[src/rtl/rst_seq.sv]
// rst_seq: power-up and soft-reset sequencer.
//
// Keeps every downstream reset domain in reset for a fixed hold period, then
// waits for PLL lock. After lock it releases the per-subsystem resets one at a
// time, in index order. Each release needs a minimum gap and that stage's ready
// acknowledge. A lock timeout or an ack timeout parks the block in FAULT. Lock
// loss or a soft request restarts the whole sequence.
//
// Ports:
//   clk          in   system clock, all logic on the rising edge
//   rst          in   synchronous active-high reset
//   pll_locked   in   PLL lock status, already synchronous to clk
//   soft_rst_req in   single-cycle request to restart the sequence
//   stage_ack    in   per-stage ready; bit k high when subsystem k is out of reset
//   rst_out      out  active-high reset per subsystem (registered)
//   all_ready    out  high only in RUN (registered)
//   fault        out  high only in FAULT (registered)
//   fault_code   out  01 lock timeout, 10 ack timeout, 00 otherwise
//   state_dbg    out  HOLD=0, WAIT_LOCK=1, RELEASE=2, RUN=3, FAULT=4
//   stage_idx    out  stage currently being released; 0 outside RELEASE
module rst_seq #(
  parameter int N_STAGES     = 4,
  parameter int HOLD_CYC     = 16,
  parameter int STAGE_GAP    = 8,
  parameter int LOCK_TIMEOUT = 1024,
  parameter int ACK_TIMEOUT  = 256
) (
  input  logic                clk,
  input  logic                rst,
  input  logic                pll_locked,
  input  logic                soft_rst_req,
  input  logic [N_STAGES-1:0] stage_ack,
  output logic [N_STAGES-1:0] rst_out,
  output logic                all_ready,
  output logic                fault,
  output logic [1:0]          fault_code,
  output logic [2:0]          state_dbg,
  output logic [2:0]          stage_idx
);

  // The counter only ever reaches (limit-1) of the longest timed state, so
  // clog2 of the largest limit is enough to never wrap.
  localparam int MAX_A  = (HOLD_CYC > LOCK_TIMEOUT) ? HOLD_CYC : LOCK_TIMEOUT;
  localparam int MAX_C  = (MAX_A > ACK_TIMEOUT) ? MAX_A : ACK_TIMEOUT;
  localparam int CW     = (MAX_C > 1) ? $clog2(MAX_C) : 1;

  localparam logic [CW-1:0] HOLD_LAST = CW'(HOLD_CYC - 1);
  localparam logic [CW-1:0] LOCK_LAST = CW'(LOCK_TIMEOUT - 1);
  localparam logic [CW-1:0] GAP_LAST  = CW'(STAGE_GAP - 1);
  localparam logic [CW-1:0] ACK_LAST  = CW'(ACK_TIMEOUT - 1);
  localparam logic [2:0]    LAST_IDX  = 3'(N_STAGES - 1);

  typedef enum logic [2:0] {
    S_HOLD      = 3'd0,
    S_WAIT_LOCK = 3'd1,
    S_RELEASE   = 3'd2,
    S_RUN       = 3'd3,
    S_FAULT     = 3'd4
  } state_t;

  state_t              state, state_n;
  logic [CW-1:0]       cnt, cnt_n;
  logic [2:0]          idx_n;
  logic [1:0]          code_n;
  logic [N_STAGES-1:0] rst_out_n;
  logic                all_ready_n;
  logic                fault_n;
  logic                ack_cur;

  // Next-state logic. Every output register is computed from the next state,
  // so each output changes on the same edge as the transition that causes it.
  always_comb begin
    state_n     = state;
    cnt_n       = cnt;
    idx_n       = stage_idx;
    code_n      = fault_code;
    ack_cur     = 1'b0;
    rst_out_n   = '1;
    all_ready_n = 1'b0;
    fault_n     = 1'b0;

    // Only the ack of the stage currently being released matters.
    for (int k = 0; k < N_STAGES; k++) begin
      if (stage_idx == 3'(k)) ack_cur = stage_ack[k];
    end

    if (soft_rst_req) begin
      state_n = S_HOLD;
      cnt_n   = '0;
      idx_n   = '0;
      code_n  = 2'b00;
    end else begin
      case (state)
        S_HOLD: begin
          if (cnt == HOLD_LAST) begin
            state_n = S_WAIT_LOCK;
            cnt_n   = '0;
          end else begin
            cnt_n = cnt + CW'(1);
          end
        end
        S_WAIT_LOCK: begin
          if (pll_locked) begin
            state_n = S_RELEASE;
            cnt_n   = '0;
            idx_n   = '0;
          end else if (cnt == LOCK_LAST) begin
            state_n = S_FAULT;
            cnt_n   = '0;
            code_n  = 2'b01;
          end else begin
            cnt_n = cnt + CW'(1);
          end
        end
        S_RELEASE: begin
          // Advance is checked before timeout so a coincident ack still wins.
          if (!pll_locked) begin
            state_n = S_HOLD;
            cnt_n   = '0;
            idx_n   = '0;
          end else if ((cnt >= GAP_LAST) && ack_cur) begin
            cnt_n = '0;
            if (stage_idx == LAST_IDX) begin
              state_n = S_RUN;
              idx_n   = '0;
            end else begin
              idx_n = stage_idx + 3'd1;
            end
          end else if (cnt == ACK_LAST) begin
            state_n = S_FAULT;
            cnt_n   = '0;
            idx_n   = '0;
            code_n  = 2'b10;
          end else begin
            cnt_n = cnt + CW'(1);
          end
        end
        S_RUN: begin
          if (!pll_locked) begin
            state_n = S_HOLD;
            cnt_n   = '0;
          end
        end
        S_FAULT: begin
          // Lock changes are ignored; only reset or a soft request leaves.
        end
        default: begin
          state_n = S_HOLD;
          cnt_n   = '0;
          idx_n   = '0;
          code_n  = 2'b00;
        end
      endcase
    end

    // In RELEASE, stages up to and including the current index are out of
    // reset; every other state holds all resets except RUN.
    for (int k = 0; k < N_STAGES; k++) begin
      if (state_n == S_RELEASE) rst_out_n[k] = (3'(k) > idx_n);
      else                      rst_out_n[k] = (state_n != S_RUN);
    end
    all_ready_n = (state_n == S_RUN);
    fault_n     = (state_n == S_FAULT);
  end

  // State and output registers.
  always_ff @(posedge clk) begin
    if (rst) begin
      state      <= S_HOLD;
      cnt        <= '0;
      stage_idx  <= '0;
      rst_out    <= '1;
      all_ready  <= 1'b0;
      fault      <= 1'b0;
      fault_code <= 2'b00;
    end else begin
      state      <= state_n;
      cnt        <= cnt_n;
      stage_idx  <= idx_n;
      rst_out    <= rst_out_n;
      all_ready  <= all_ready_n;
      fault      <= fault_n;
      fault_code <= code_n;
    end
  end

  assign state_dbg = state;

endmodule

[config.mk]
export PLATFORM = ihp-sg13g2
export DESIGN_NAME = rst_seq
export DESIGN_NICKNAME = d
export VERILOG_FILES = /design/src/rtl/rst_seq.sv
export SDC_FILE = /design/constraint.sdc
export NUM_CORES = 1
export LEC_CHECK = 0
export BUFFER_PORTS_ARGS = -buffer_cell sg13g2_buf_2
export CAP_MARGIN = 20
export CORE_MARGIN = 22
export CORE_UTILIZATION = 55
export CTS_BUF_LIST = sg13g2_buf_8
export DETAILED_ROUTE_END_ITERATION = 10
export PLACE_DENSITY = 0.79
export SYNTH_ARGS = -nofsm -noshare
export SYNTH_HDL_FRONTEND = slang
export SYNTH_SLANG_ARGS = --single-unit
[constraint.sdc]
create_clock -name clk -period 2.29 [get_ports clk]
set_clock_uncertainty 0.1 [all_clocks]
set_input_delay 0.3435 -clock clk [delete_from_list [all_inputs] [get_ports clk]]
set_output_delay 0.3435 -clock clk [all_outputs]
set_load 0.02 [all_outputs]
### After elaboration in Yosys (flattened, before gate mapping)

Index checks and enable logic that the tools add are counted.
Widths: inputs -> output; s select.

* flip-flop bits (word level): 24
* word-level logic and storage cells: 81
* input port bits: 8

* mux-type cells: 39
* equal/unequal tests: 20
* bitwise operators: 2
* magnitude comparators: 4
* add/subtract/negate cells: 2
* reduce and logical (&&, ||, !) cells: 7

Operators with widths (count)
* $mux 10: 7
* $pmux 10 s5: 1
* $mux 3: 15
* $eq 3x2->1 const B: 6
* $pmux 3 s5: 1
* $ne 2x2->1 const B: 6
* $add 10x1->10 const B: 1
* $eq 10x10->1 const B: 1
* $eq 10x4->1 const B: 1
* $eq 10x8->1 const B: 1
* $ge 10x3->1 const B: 1
* $mux 2: 5
* $pmux 3 s3: 1
* $mux 1: 8
* $eq 3x1->1 const B: 2
* $eq 3x3->1 const B: 2
* $gt 2x3->1 const A: 2
* $logic_not 3->1: 2
* $pmux 2 s3: 1
* $reduce_and 6->1: 1
* $add 3x1->3 const B: 1
* $gt 1x3->1 const A: 1
* $ne 3x2->1 const B: 1
* $reduce_or 3->1: 1
* 4 further kinds: 5

### Depth between registers and ports, before layout

Gate-level depths: netlist (run 1).

* depth after elaboration: 12
* gate-level depth with buffers: 7

### Worst setup path after synthesis (run 1)

OpenSTA, ideal clock, no wires.

* path kind: input-to-reg
* from: input pll_locked
* to: register rst_out[3]
* library setup time: 0.127 ns
* path slack: 0.774 ns
* arrival time: 1.289 ns
* stages on the path: 7
* cell sequence: buf_2 -> nand3b_1 -> nor4_1 -> a221oi_1 -> a221oi_1 -> nor2b_1 -> o21ai_1

* longest elaborated chain between the ends: 5
* elaborated cells between the ends (all ways): 13
* classes of those cells: 1 x order compare; 2 x eq/ne; 10 x mux

RTL lines
* start: declaration: line 30 `input logic pll_locked,`
* $mux 3, on equally long branches: line 103, 117, 139
* $pmux 3 s3 / $pmux 3 s5 (equally long branches): line 93 `case (state)`
* $mux 3: line 87 `if (soft_rst_req) begin`
* $gt 2x3->1 (tied with other cells): line 159 `if (state_n == S_RELEASE) rst_out_n[k] = (3'(k) > idx_n);`
* $mux 1 (*): line 159
* end signal: assignment: line 180 `rst_out <= rst_out_n;`
* end: declaration: line 33 `output logic [N_STAGES-1:0] rst_out,`

Every way passes the cells marked *; elsewhere a longest branch is shown, timed or not.
A chain may end at the register's enable or synchronous reset.

### Worst setup path after layout (run 1)

* from: register cnt[5]
* to: register cnt[5]

* longest elaborated chain between the ends: 5
* elaborated cells between the ends (all ways): 13
* classes of those cells: 1 x add/sub; 1 x order compare; 3 x eq/ne; 7 x mux; 1 x reduce/logical

RTL lines
* start: declaration: line 62 `logic [CW-1:0] cnt, cnt_n;`
* start signal: assignment: line 178 `cnt <= cnt_n;`
* $add 10x1->10 (tied with other cells): line 99, 112, 135
* $mux 10 / $logic_and 1x1->1 (equally long branches): line 129, 121
* $mux 10: line 121 `end else if ((cnt >= GAP_LAST) && ack_cur) begin`
* $mux 10: line 117 `if (!pll_locked) begin`
* $pmux 10 s5 (*): line 93

Marks and branches as above.

==> impl_metrics.tcl, run 1 <==
set metrics [dict create \
    run_status "completed" \
    drv_cap 0 \
    syn_avg_cell_area_um2 15.6 \
    finalWirelength_um 4450 \
    die_area_um2 12200 \
    ios 22 \
    max_freq_ghz 0.588 \
    finalSetupTns_ns 0 \
    syn_to_final_growth_pct 19.0 \
    reg2reg_setup_slack_ns 0.59 \
    nNetsFinal 215 \
    yosysWarnings 1 \
    postCtsSetupRepairBufs 0 \
    r2r_start "cnt[5]" \
    rsz0062_at_grt "no" \
    synth_top_area_share_pct 46.2 \
    cts_made_buffers 5 \
    hold_class "flop to flop" \
    fp.dieW_um 111 \
    num_rows 17 \
    drv_fanout 0 \
    setup_viol 0 \
    synth_area_leader_cell "dfrbpq_1" \
    clkLatencyLatePin_ns 0.14 \
    initial_utilization_pct 57.3 \
    grt_pass1_vias 1156 \
    coreArea_um2 4260 \
    path_max_fanout 8 \
    slew_viol_final 0 \
    drc 0 \
    taps 0 \
    post_cts_resized 0 \
    synthCells 156 \
    grt_pass1_wl_um 6940 \
    ctsHoldBuffers 0 \
    worst_slack_ns 0.589 \
    post_layout_nonfiller_instances 206 \
    layout_common_cells "23 x dfrbpq_1, 23 x tiehi, 22 x nor2_1" \
    dp_hpwl_um 3580 \
    p_leak_nw 95.6 \
    worstSetupStartpoint "cnt[5]" \
    clk_path_buf_depth 2 \
    cp-start-kind "flop" \
    dp_slack_ns 0.521 \
    worst_slew_pin_slew_ns 0.325 \
    track_usage_pct 5.13 \
    fin_crit_ns 1.70 \
    p_per_area_nw_per_um2 282 \
    r2r_cells 7 \
    ys_seq_elements 23 \
    routed_via_density 6.12 \
    worstSetupPathType "flop to flop" \
    grt_max_degree 9 \
    vias 1260 \
    routedWlPerCell_um 21.6 \
    fin_util_pct 68.2 \
    die_y_um 111 \
    grt.overflow.total 0 \
    hold_viol 0 \
    cp-end-kind "flop" \
    finalCritPeriodShare_pct 74.3 \
    antenna_found_initial 0 \
    relSlewSlack_pct 87.1 \
    place_inst 200 \
    ys_top_cells_by_area "dfrbpq_1 46%, nor2_1 6.5%, o21ai_1 3.7%, a221oi_1 3.6%, nand2_1 3.3%" \
    hp-start "fault_code[1]" \
    vdd_drop_max_mv 2.14 \
    gp_congestion 0.522 \
    drive_above_1_share_pct 13.6 \
    clockRootBuffer "buf_8" \
    cp.arrival_ns 1.61 \
    first_pass_iters 4 \
    portBuffers 21 \
    critPathRequiredTime_ns 2.20 \
    worstHoldPathCells 2 \
    drt-initial-drc-count 100 \
    total_power_mw 0.818 \
    ys_seq_area_share_pct 46.2 \
    ant_nets 0 \
    ys_types 31 \
    cts.htree.levels 2 \
    syn_area_um2 2440 \
    clk_pin_slew_ns 0.03 \
    n_antenna_cell 0 \
    clock_sink_count 23 \
    tritoncts "built" \
]
[metrics by stage]
stage | hold WS, ns | instance area [um^2]
after floorplan | 0.216 | 2600
after global placement | 0.200 | 2780
after detailed placement | 0.212 | 2780
after CTS | 0.221 | 2900
after global routing | 0.223 | 2900
final | 0.213 | 2900
[worst max-delay path: stages, from the launching register on]
cell and delay (ns):
dfrbpq_1 0.22, nor4_2 0.21, nand4_1 0.35, and3_1 0.22
o21ai_1 0.14, a21oi_2 0.09, buf_1 0.16, nor2_1 0.10
[power breakdown]
group	internal [mW]	total (mW)	switching (mW)
registers	0.538	0.541	0.00279
logic	0.00823	0.0229	0.0147
clock network	0.162	0.254	0.0923
total	0.708	0.818	0.110
[cells in the mapped netlist]
cell type,n
a21o_1,2
a21oi_1,8
a21oi_2,1
a221oi_1,6
a22oi_1,4
and2_1,5
and3_1,1
and4_1,2
buf_1,1
buf_2,2
buf_4,2
dfrbpq_1,23
inv_1,6
mux4_1,1
nand2_1,11
nand2b_1,4
nand3_1,8
nand3b_1,1
nand4_1,6
nor2_1,22
nor2b_1,7
nor3_1,6
nor4_1,3
nor4_2,1
o21ai_1,10
or2_1,2
or3_1,1
or4_1,1
tiehi,1
xnor2_1,3
xor2_1,5
[final timing paths]
| path | to |
|---|---|
| max | cnt[5] |
| max reg2reg | cnt[5] |
| min reg2reg | fault_code[1] |
| min | fault_code[1] |
[logic make-up (layout without fill, tap and decap cells)]
| family | after synthesis | count (layout) | share of synthesized area (%) |
|---|---|---|---|
| and+or+nand+nor | 81 | 81 | 30.0 |
| muxes | 1 | 1 | 1.56 |
| DFF | 23 | 23 | 46.2 |
| other | 1 | 23 | 0.297 |
| AOI/OAI and AO/OA | 31 | 31 | 13.7 |
| buffers and inverters | 11 | 39 | 3.57 |
| xor gates and xnor gates | 8 | 8 | 4.76 |
[state kept, by name, indices dropped and copies added, names as in the netlist]
name	flops
rst_out	4
stage_idx	3
state_dbg	2
fault_code	2
cnt	10
all_ready	1
fault	1
[area by class of cell]
type	instances	area [um^2]
Clock buffer	5	118
Clock inverter	1	5.44
Fill cell	223	1350
Inverter	6	32.7
Multi-Input combinational cell	121	1220
Sequential cell	23	1130
Tie cell	23	167
Timing Repair Buffer	27	234
[layer usage]
layer | vias to the layer above | GRT usage, % | wire length (um)
Metal1 | 658 | - | -
Metal2 | 546 | 13.8 | 2430
Metal3 | 56 | 7.46 | 1760
Metal4 | 0 | 0.119 | 253
Metal5 | - | 0 | 0
Power figures use the tool's default switching activity.
==> inputs of run 2 (changes only) <==
clock period = 1.7 ns   (was 2.29 ns; I/O delays follow)
==> run 2 against run 1 <==
Effect of this change:
- sequential power rose by 35%
- sequential share of layout area fell by 0.69 points
- worst hold slack got worse by 0.073 ns
- core utilization rose by 1.2 points
- final area rose by 1.8%
- combinational power rose by 36%
- die area did not move
- register-to-register slack got worse by 0.45 ns
- maximum frequency rose by 8.8%
- non-clock buffer count rose by 7
==> impl_metrics.tcl, run 2 (same netlist as run 1, synthesis figures left out) <==
set metrics [dict create \
    run_status "completed" \
    max_freq_ghz 0.639 \
    drt-initial-drc-count 214 \
    rsz0062_at_grt "no" \
    grt.overflow.total 0 \
    fin_util_pct 69.4 \
    worstSetupPathType "flop to flop" \
    r2r-end "rst_out[3]" \
    p_per_area_nw_per_um2 374 \
    syn_to_final_growth_pct 21.1 \
    path_max_fanout 7 \
    dp_hpwl_um 3520 \
    num_rows 17 \
    cp-end-kind "flop" \
    min_to "stage_idx[2]" \
    multi_input_area_um2 1220 \
    grt_pass1_wl_um 7240 \
    die_area_um2 12200 \
    slowest_delay_ns 0.27 \
    regMostFlops "cnt" \
    holdWs_ns 0.141 \
    clkLatencyLatePin_ns 0.14 \
    drv_cap 0 \
    ant_nets 0 \
    ios 22 \
    initial_utilization_pct 57.3 \
    routed_via_density 6.06 \
    drv_fanout 0 \
    die_y_um 111 \
    layout_common_cells "23 x dfrbpq_1, 23 x tiehi, 22 x nor2_1, 22 x buf_2, 12 x buf_1" \
    r2r_start "cnt[5]" \
    largest_reg_flops 10 \
    relSlewSlack_pct 88.0 \
    vias 1290 \
    slew_viol_final 0 \
    grt_max_degree 9 \
    total_power_mw 1.11 \
    setup_viol 0 \
    path_cells "nor4_2 -> nand4_1 -> buf_1 -> a21o_1 -> a221oi_1 -> nor2b_1 -> o21ai_1" \
    worst_slew_pin_slew_ns 0.300 \
    coreArea_um2 4260 \
    portBuffers 21 \
    postCtsSetupRepairBufs 0 \
    grt_pass1_vias 1224 \
    gp_congestion 0.522 \
    finalSetupTns_ns 0 \
    fin_crit_ns 1.56 \
    fillers 218 \
    first_pass_iters 4 \
    antenna_found_initial 0 \
    hold_class "primary input to flop" \
    hp-start "rst" \
    top_regs "cnt (10), rst_out (4), stage_idx (3)" \
    fp.dieW_um 111 \
    ctsHoldBuffers 0 \
    post_cts_resized 0 \
    drive_above_1_share_pct 13.6 \
    worstHoldPathCells 2 \
    p_leak_nw 93.2 \
    r2r_cells 7 \
    nNetsFinal 222 \
    taps 0 \
    cp-start-kind "flop" \
    clk_path_buf_depth 2 \
    reg2reg_setup_slack_ns 0.14 \
    hold_viol 0 \
    tritoncts "built" \
    regArea_um2 1130 \
    n_antenna_cell 0 \
    clockRootBuffer "buf_8" \
    track_usage_pct 5.25 \
    critPathRequiredTime_ns 1.61 \
    finalCritPeriodShare_pct 92.0 \
    finalWirelength_um 4420 \
    cts_made_buffers 5 \
    cts.htree.levels 2 \
    clk_pin_slew_ns 0.03 \
    routedWlPerCell_um 20.8 \
    cp.arrival_ns 1.48 \
    clock_sink_count 23 \
    vdd_drop_max_mv 6.17 \
    drc 0 \
    slowest_stage "a221oi_1" \
]
run 2: cell type report:
type                            instances  area share (%)
Clock buffer                            5            3.99
Sequential cell                        23            38.1
Clock inverter                          1           0.184
Inverter                                6            1.10
Tie cell                               23            5.65
Multi-Input combinational cell        121            41.3
Timing Repair Buffer                   34            9.70
run 2: worst max path at each step:
stage,start,end
2_1_floorplan,state_dbg[1],rst_out[3]
3_3_place_gp,cnt[5],rst_out[3]
3_5_place_dp,cnt[5],rst_out[2]
4_1_cts,cnt[5],rst_out[2]
5_1_grt,cnt[0],rst_out[3]
6_report,cnt[5],rst_out[3]
run 2: critical path, delay by kind of cell (launching register included):
| kind | cells | cell delay, ns |
|---|---|---|
| and+or+nand+nor | 3 | 0.50 |
| AOI/OAI and AO/OA | 3 | 0.48 |
| DFF | 1 | 0.22 |
| buffers and inverters | 1 | 0.14 |
run 2: report_power, final:
group          total, mW  switching [mW]  internal [mW]
Clock              0.348           0.129          0.218
Combinational     0.0312          0.0201         0.0111
Sequential         0.728         0.00343          0.724
Total               1.11           0.153          0.954
run 2: through the flow:
step	area [um^2]	instances	setup slack (ns)
2_1_floorplan	2600	178	0.267
3_3_place_gp	2810	204	0.123
3_5_place_dp	2810	204	0.122
4_1_cts	2930	210	0.111
5_1_grt	2960	213	0.00568
6_report	2960	213	0.136
run 2: layer usage:
layer	GRT usage, %	vias up	routed length (um)
Metal5	0	-	0
Metal4	0.198	0	295
Metal3	7.52	66	1780
Metal2	14.2	555	2350
Metal1	-	669	-
==> inputs of run 3 (changes only) <==
PLACE_DENSITY = 0.82   (was 0.79)
==> run 3 against run 2 <==
Effect of this change:
- power grew 0.44%
- wire length is 3.4% higher
- non-clock buffer count fell by 1
- setup slack lost 0.014 ns
- first-iteration DRC count shrank 40%
- flip-flop and latch count did not move
- register-to-register slack is essentially flat
- die area stayed put
- critical path type unchanged
- largest cell class unchanged
- largest power group unchanged
- highest routed layer unchanged
==> impl_metrics.tcl, run 3 (same netlist as run 1, synthesis figures left out) <==
set metrics [dict create \
    run_status "completed" \
    portBuffers 21 \
    holdWs_ns 0.149 \
    setup_viol 0 \
    finalCritPeriodShare_pct 92.8 \
    dp_slack_ns 0.138 \
    layout_common_cells "23 x dfrbpq_1, 23 x tiehi, 22 x nor2_1" \
    cts.htree.levels 2 \
    drv_fanout 0 \
    crit_buf_inv 2 \
    slew_viol_final 0 \
    reg2reg_setup_slack_ns 0.12 \
    taps 0 \
    n_antenna_cell 0 \
    clk_path_buf_depth 2 \
    crit_cells 8 \
    hold_viol 0 \
    cts_made_buffers 5 \
    grt.overflow.total 0 \
    drv_cap 0 \
    post_cts_resized 0 \
    grt_max_degree 9 \
    worst_slew_pin_slew_ns 0.298 \
    worstSetupStartpoint "cnt[7]" \
    cp_common_cell "buf_1" \
    max_freq_ghz 0.634 \
    worstSetupPathType "flop to flop" \
    total_power_mw 1.11 \
    vdd_drop_max_mv 3.40 \
    vias 1289 \
    top_regs "cnt (10), rst_out (4), stage_idx (3)" \
    drc 0 \
    drive_above_1_share_pct 13.2 \
    worst_slack_ns 0.123 \
    p_per_area_nw_per_um2 377 \
    r2r_start "cnt[7]" \
    fin_crit_ns 1.58 \
    cpLargestDelayFamily "simple AND/OR/NAND/NOR gates" \
    die_y_um 111 \
    routedWlPerCell_um 21.6 \
    initial_utilization_pct 57.3 \
    r2r_cells 8 \
    clockRootBuffer "buf_8" \
    syn_to_final_growth_pct 20.7 \
    path_cells "nor4_2 -> nand4_1 -> buf_1 -> and3_1 -> o21ai_1 -> a21oi_2 -> buf_1 -> nor2_1" \
    die_area_um2 12200 \
    coreArea_um2 4260 \
    endpoint "cnt[7]" \
    stdcell_area_um2 2950 \
    grt_pass1_wl_um 7100 \
    place_area_um2 2810 \
    hold_class "primary input to flop" \
    gp_congestion 0.497 \
    routed_via_density 6.08 \
    clock_sink_count 23 \
    clk_pin_slew_ns 0.03 \
    cp-end-kind "flop" \
    r2r-end "cnt[7]" \
    num_rows 17 \
    clkLatencyLatePin_ns 0.14 \
    cp.arrival_ns 1.49 \
    ant_nets 0 \
    fp.dieW_um 111 \
    antenna_found_initial 0 \
    grt_pass1_vias 1188 \
    track_usage_pct 5.19 \
    p_leak_nw 93.9 \
    first_pass_iters 5 \
    dp_hpwl_um 3550 \
    finalWirelength_um 4570 \
    regMostFlops "cnt" \
    path_max_fanout 8 \
    fin_util_pct 69.2 \
    slowest_stage "dfrbpq_1" \
    cp-start-kind "flop" \
    critPathRequiredTime_ns 1.61 \
    drt-initial-drc-count 129 \
    nNetsFinal 221 \
    ios 22 \
    largest_reg_flops 10 \
    tritoncts "built" \
    slowest_delay_ns 0.21 \
    relSlewSlack_pct 88.1 \
]
[run 3: cell types whose count changed in the layout (fill, tap and decap cells not counted)]
cell	change
buf_2	-1
[run 3: metal layers]
metal / global-route usage, % / vias to the layer above / wire, um
Metal1: - / 669 / -
Metal2: 14.5 / 562 / 2530
Metal3: 7.23 / 58 / 1780
Metal4: 0 / 0 / 263
Metal5: 0 / - / 0
[run 3: worst min path at each step]
stage,from,to,depth (start not counted)
2_1_floorplan,rst,stage_idx[2],1
3_3_place_gp,fault_code[1],fault_code[1],2
3_5_place_dp,fault_code[1],fault_code[1],2
4_1_cts,rst,stage_idx[2],2
5_1_grt,rst,stage_idx[2],2
6_report,rst,stage_idx[2],2
[run 3: repair_timing]
item	CTS	global route
hold buffers	0	0
setup buffers	0	2
endpoints found under the setup margin	0	3
[run 3: final cells by class]
type / instances / area [um^2]
inverters: 6 / 32.7
clock buffers: 5 / 118
tie cells: 23 / 167
fillers: 221 / 1310
multi-input cells: 121 / 1220
repair buffers: 33 / 278
flip-flops and latches: 23 / 1130
clock inverters: 1 / 5.44
[run 3: power breakdown]
group | internal [mW] | switching [mW] | total (mW)
registers | 0.724 | 0.00354 | 0.728
logic | 0.0111 | 0.0205 | 0.0317
clock network | 0.219 | 0.133 | 0.352
total | 0.954 | 0.157 | 1.11
[run 3: through the flow]
| stage | cells | TNS (ns) |
|---|---|---|
| finish | 212 | 0 |
| CTS | 210 | 0 |
| detailed placement | 204 | 0 |
| global placement | 204 | 0 |
| global route | 212 | -0.0372 |
| floorplan | 178 | 0 |
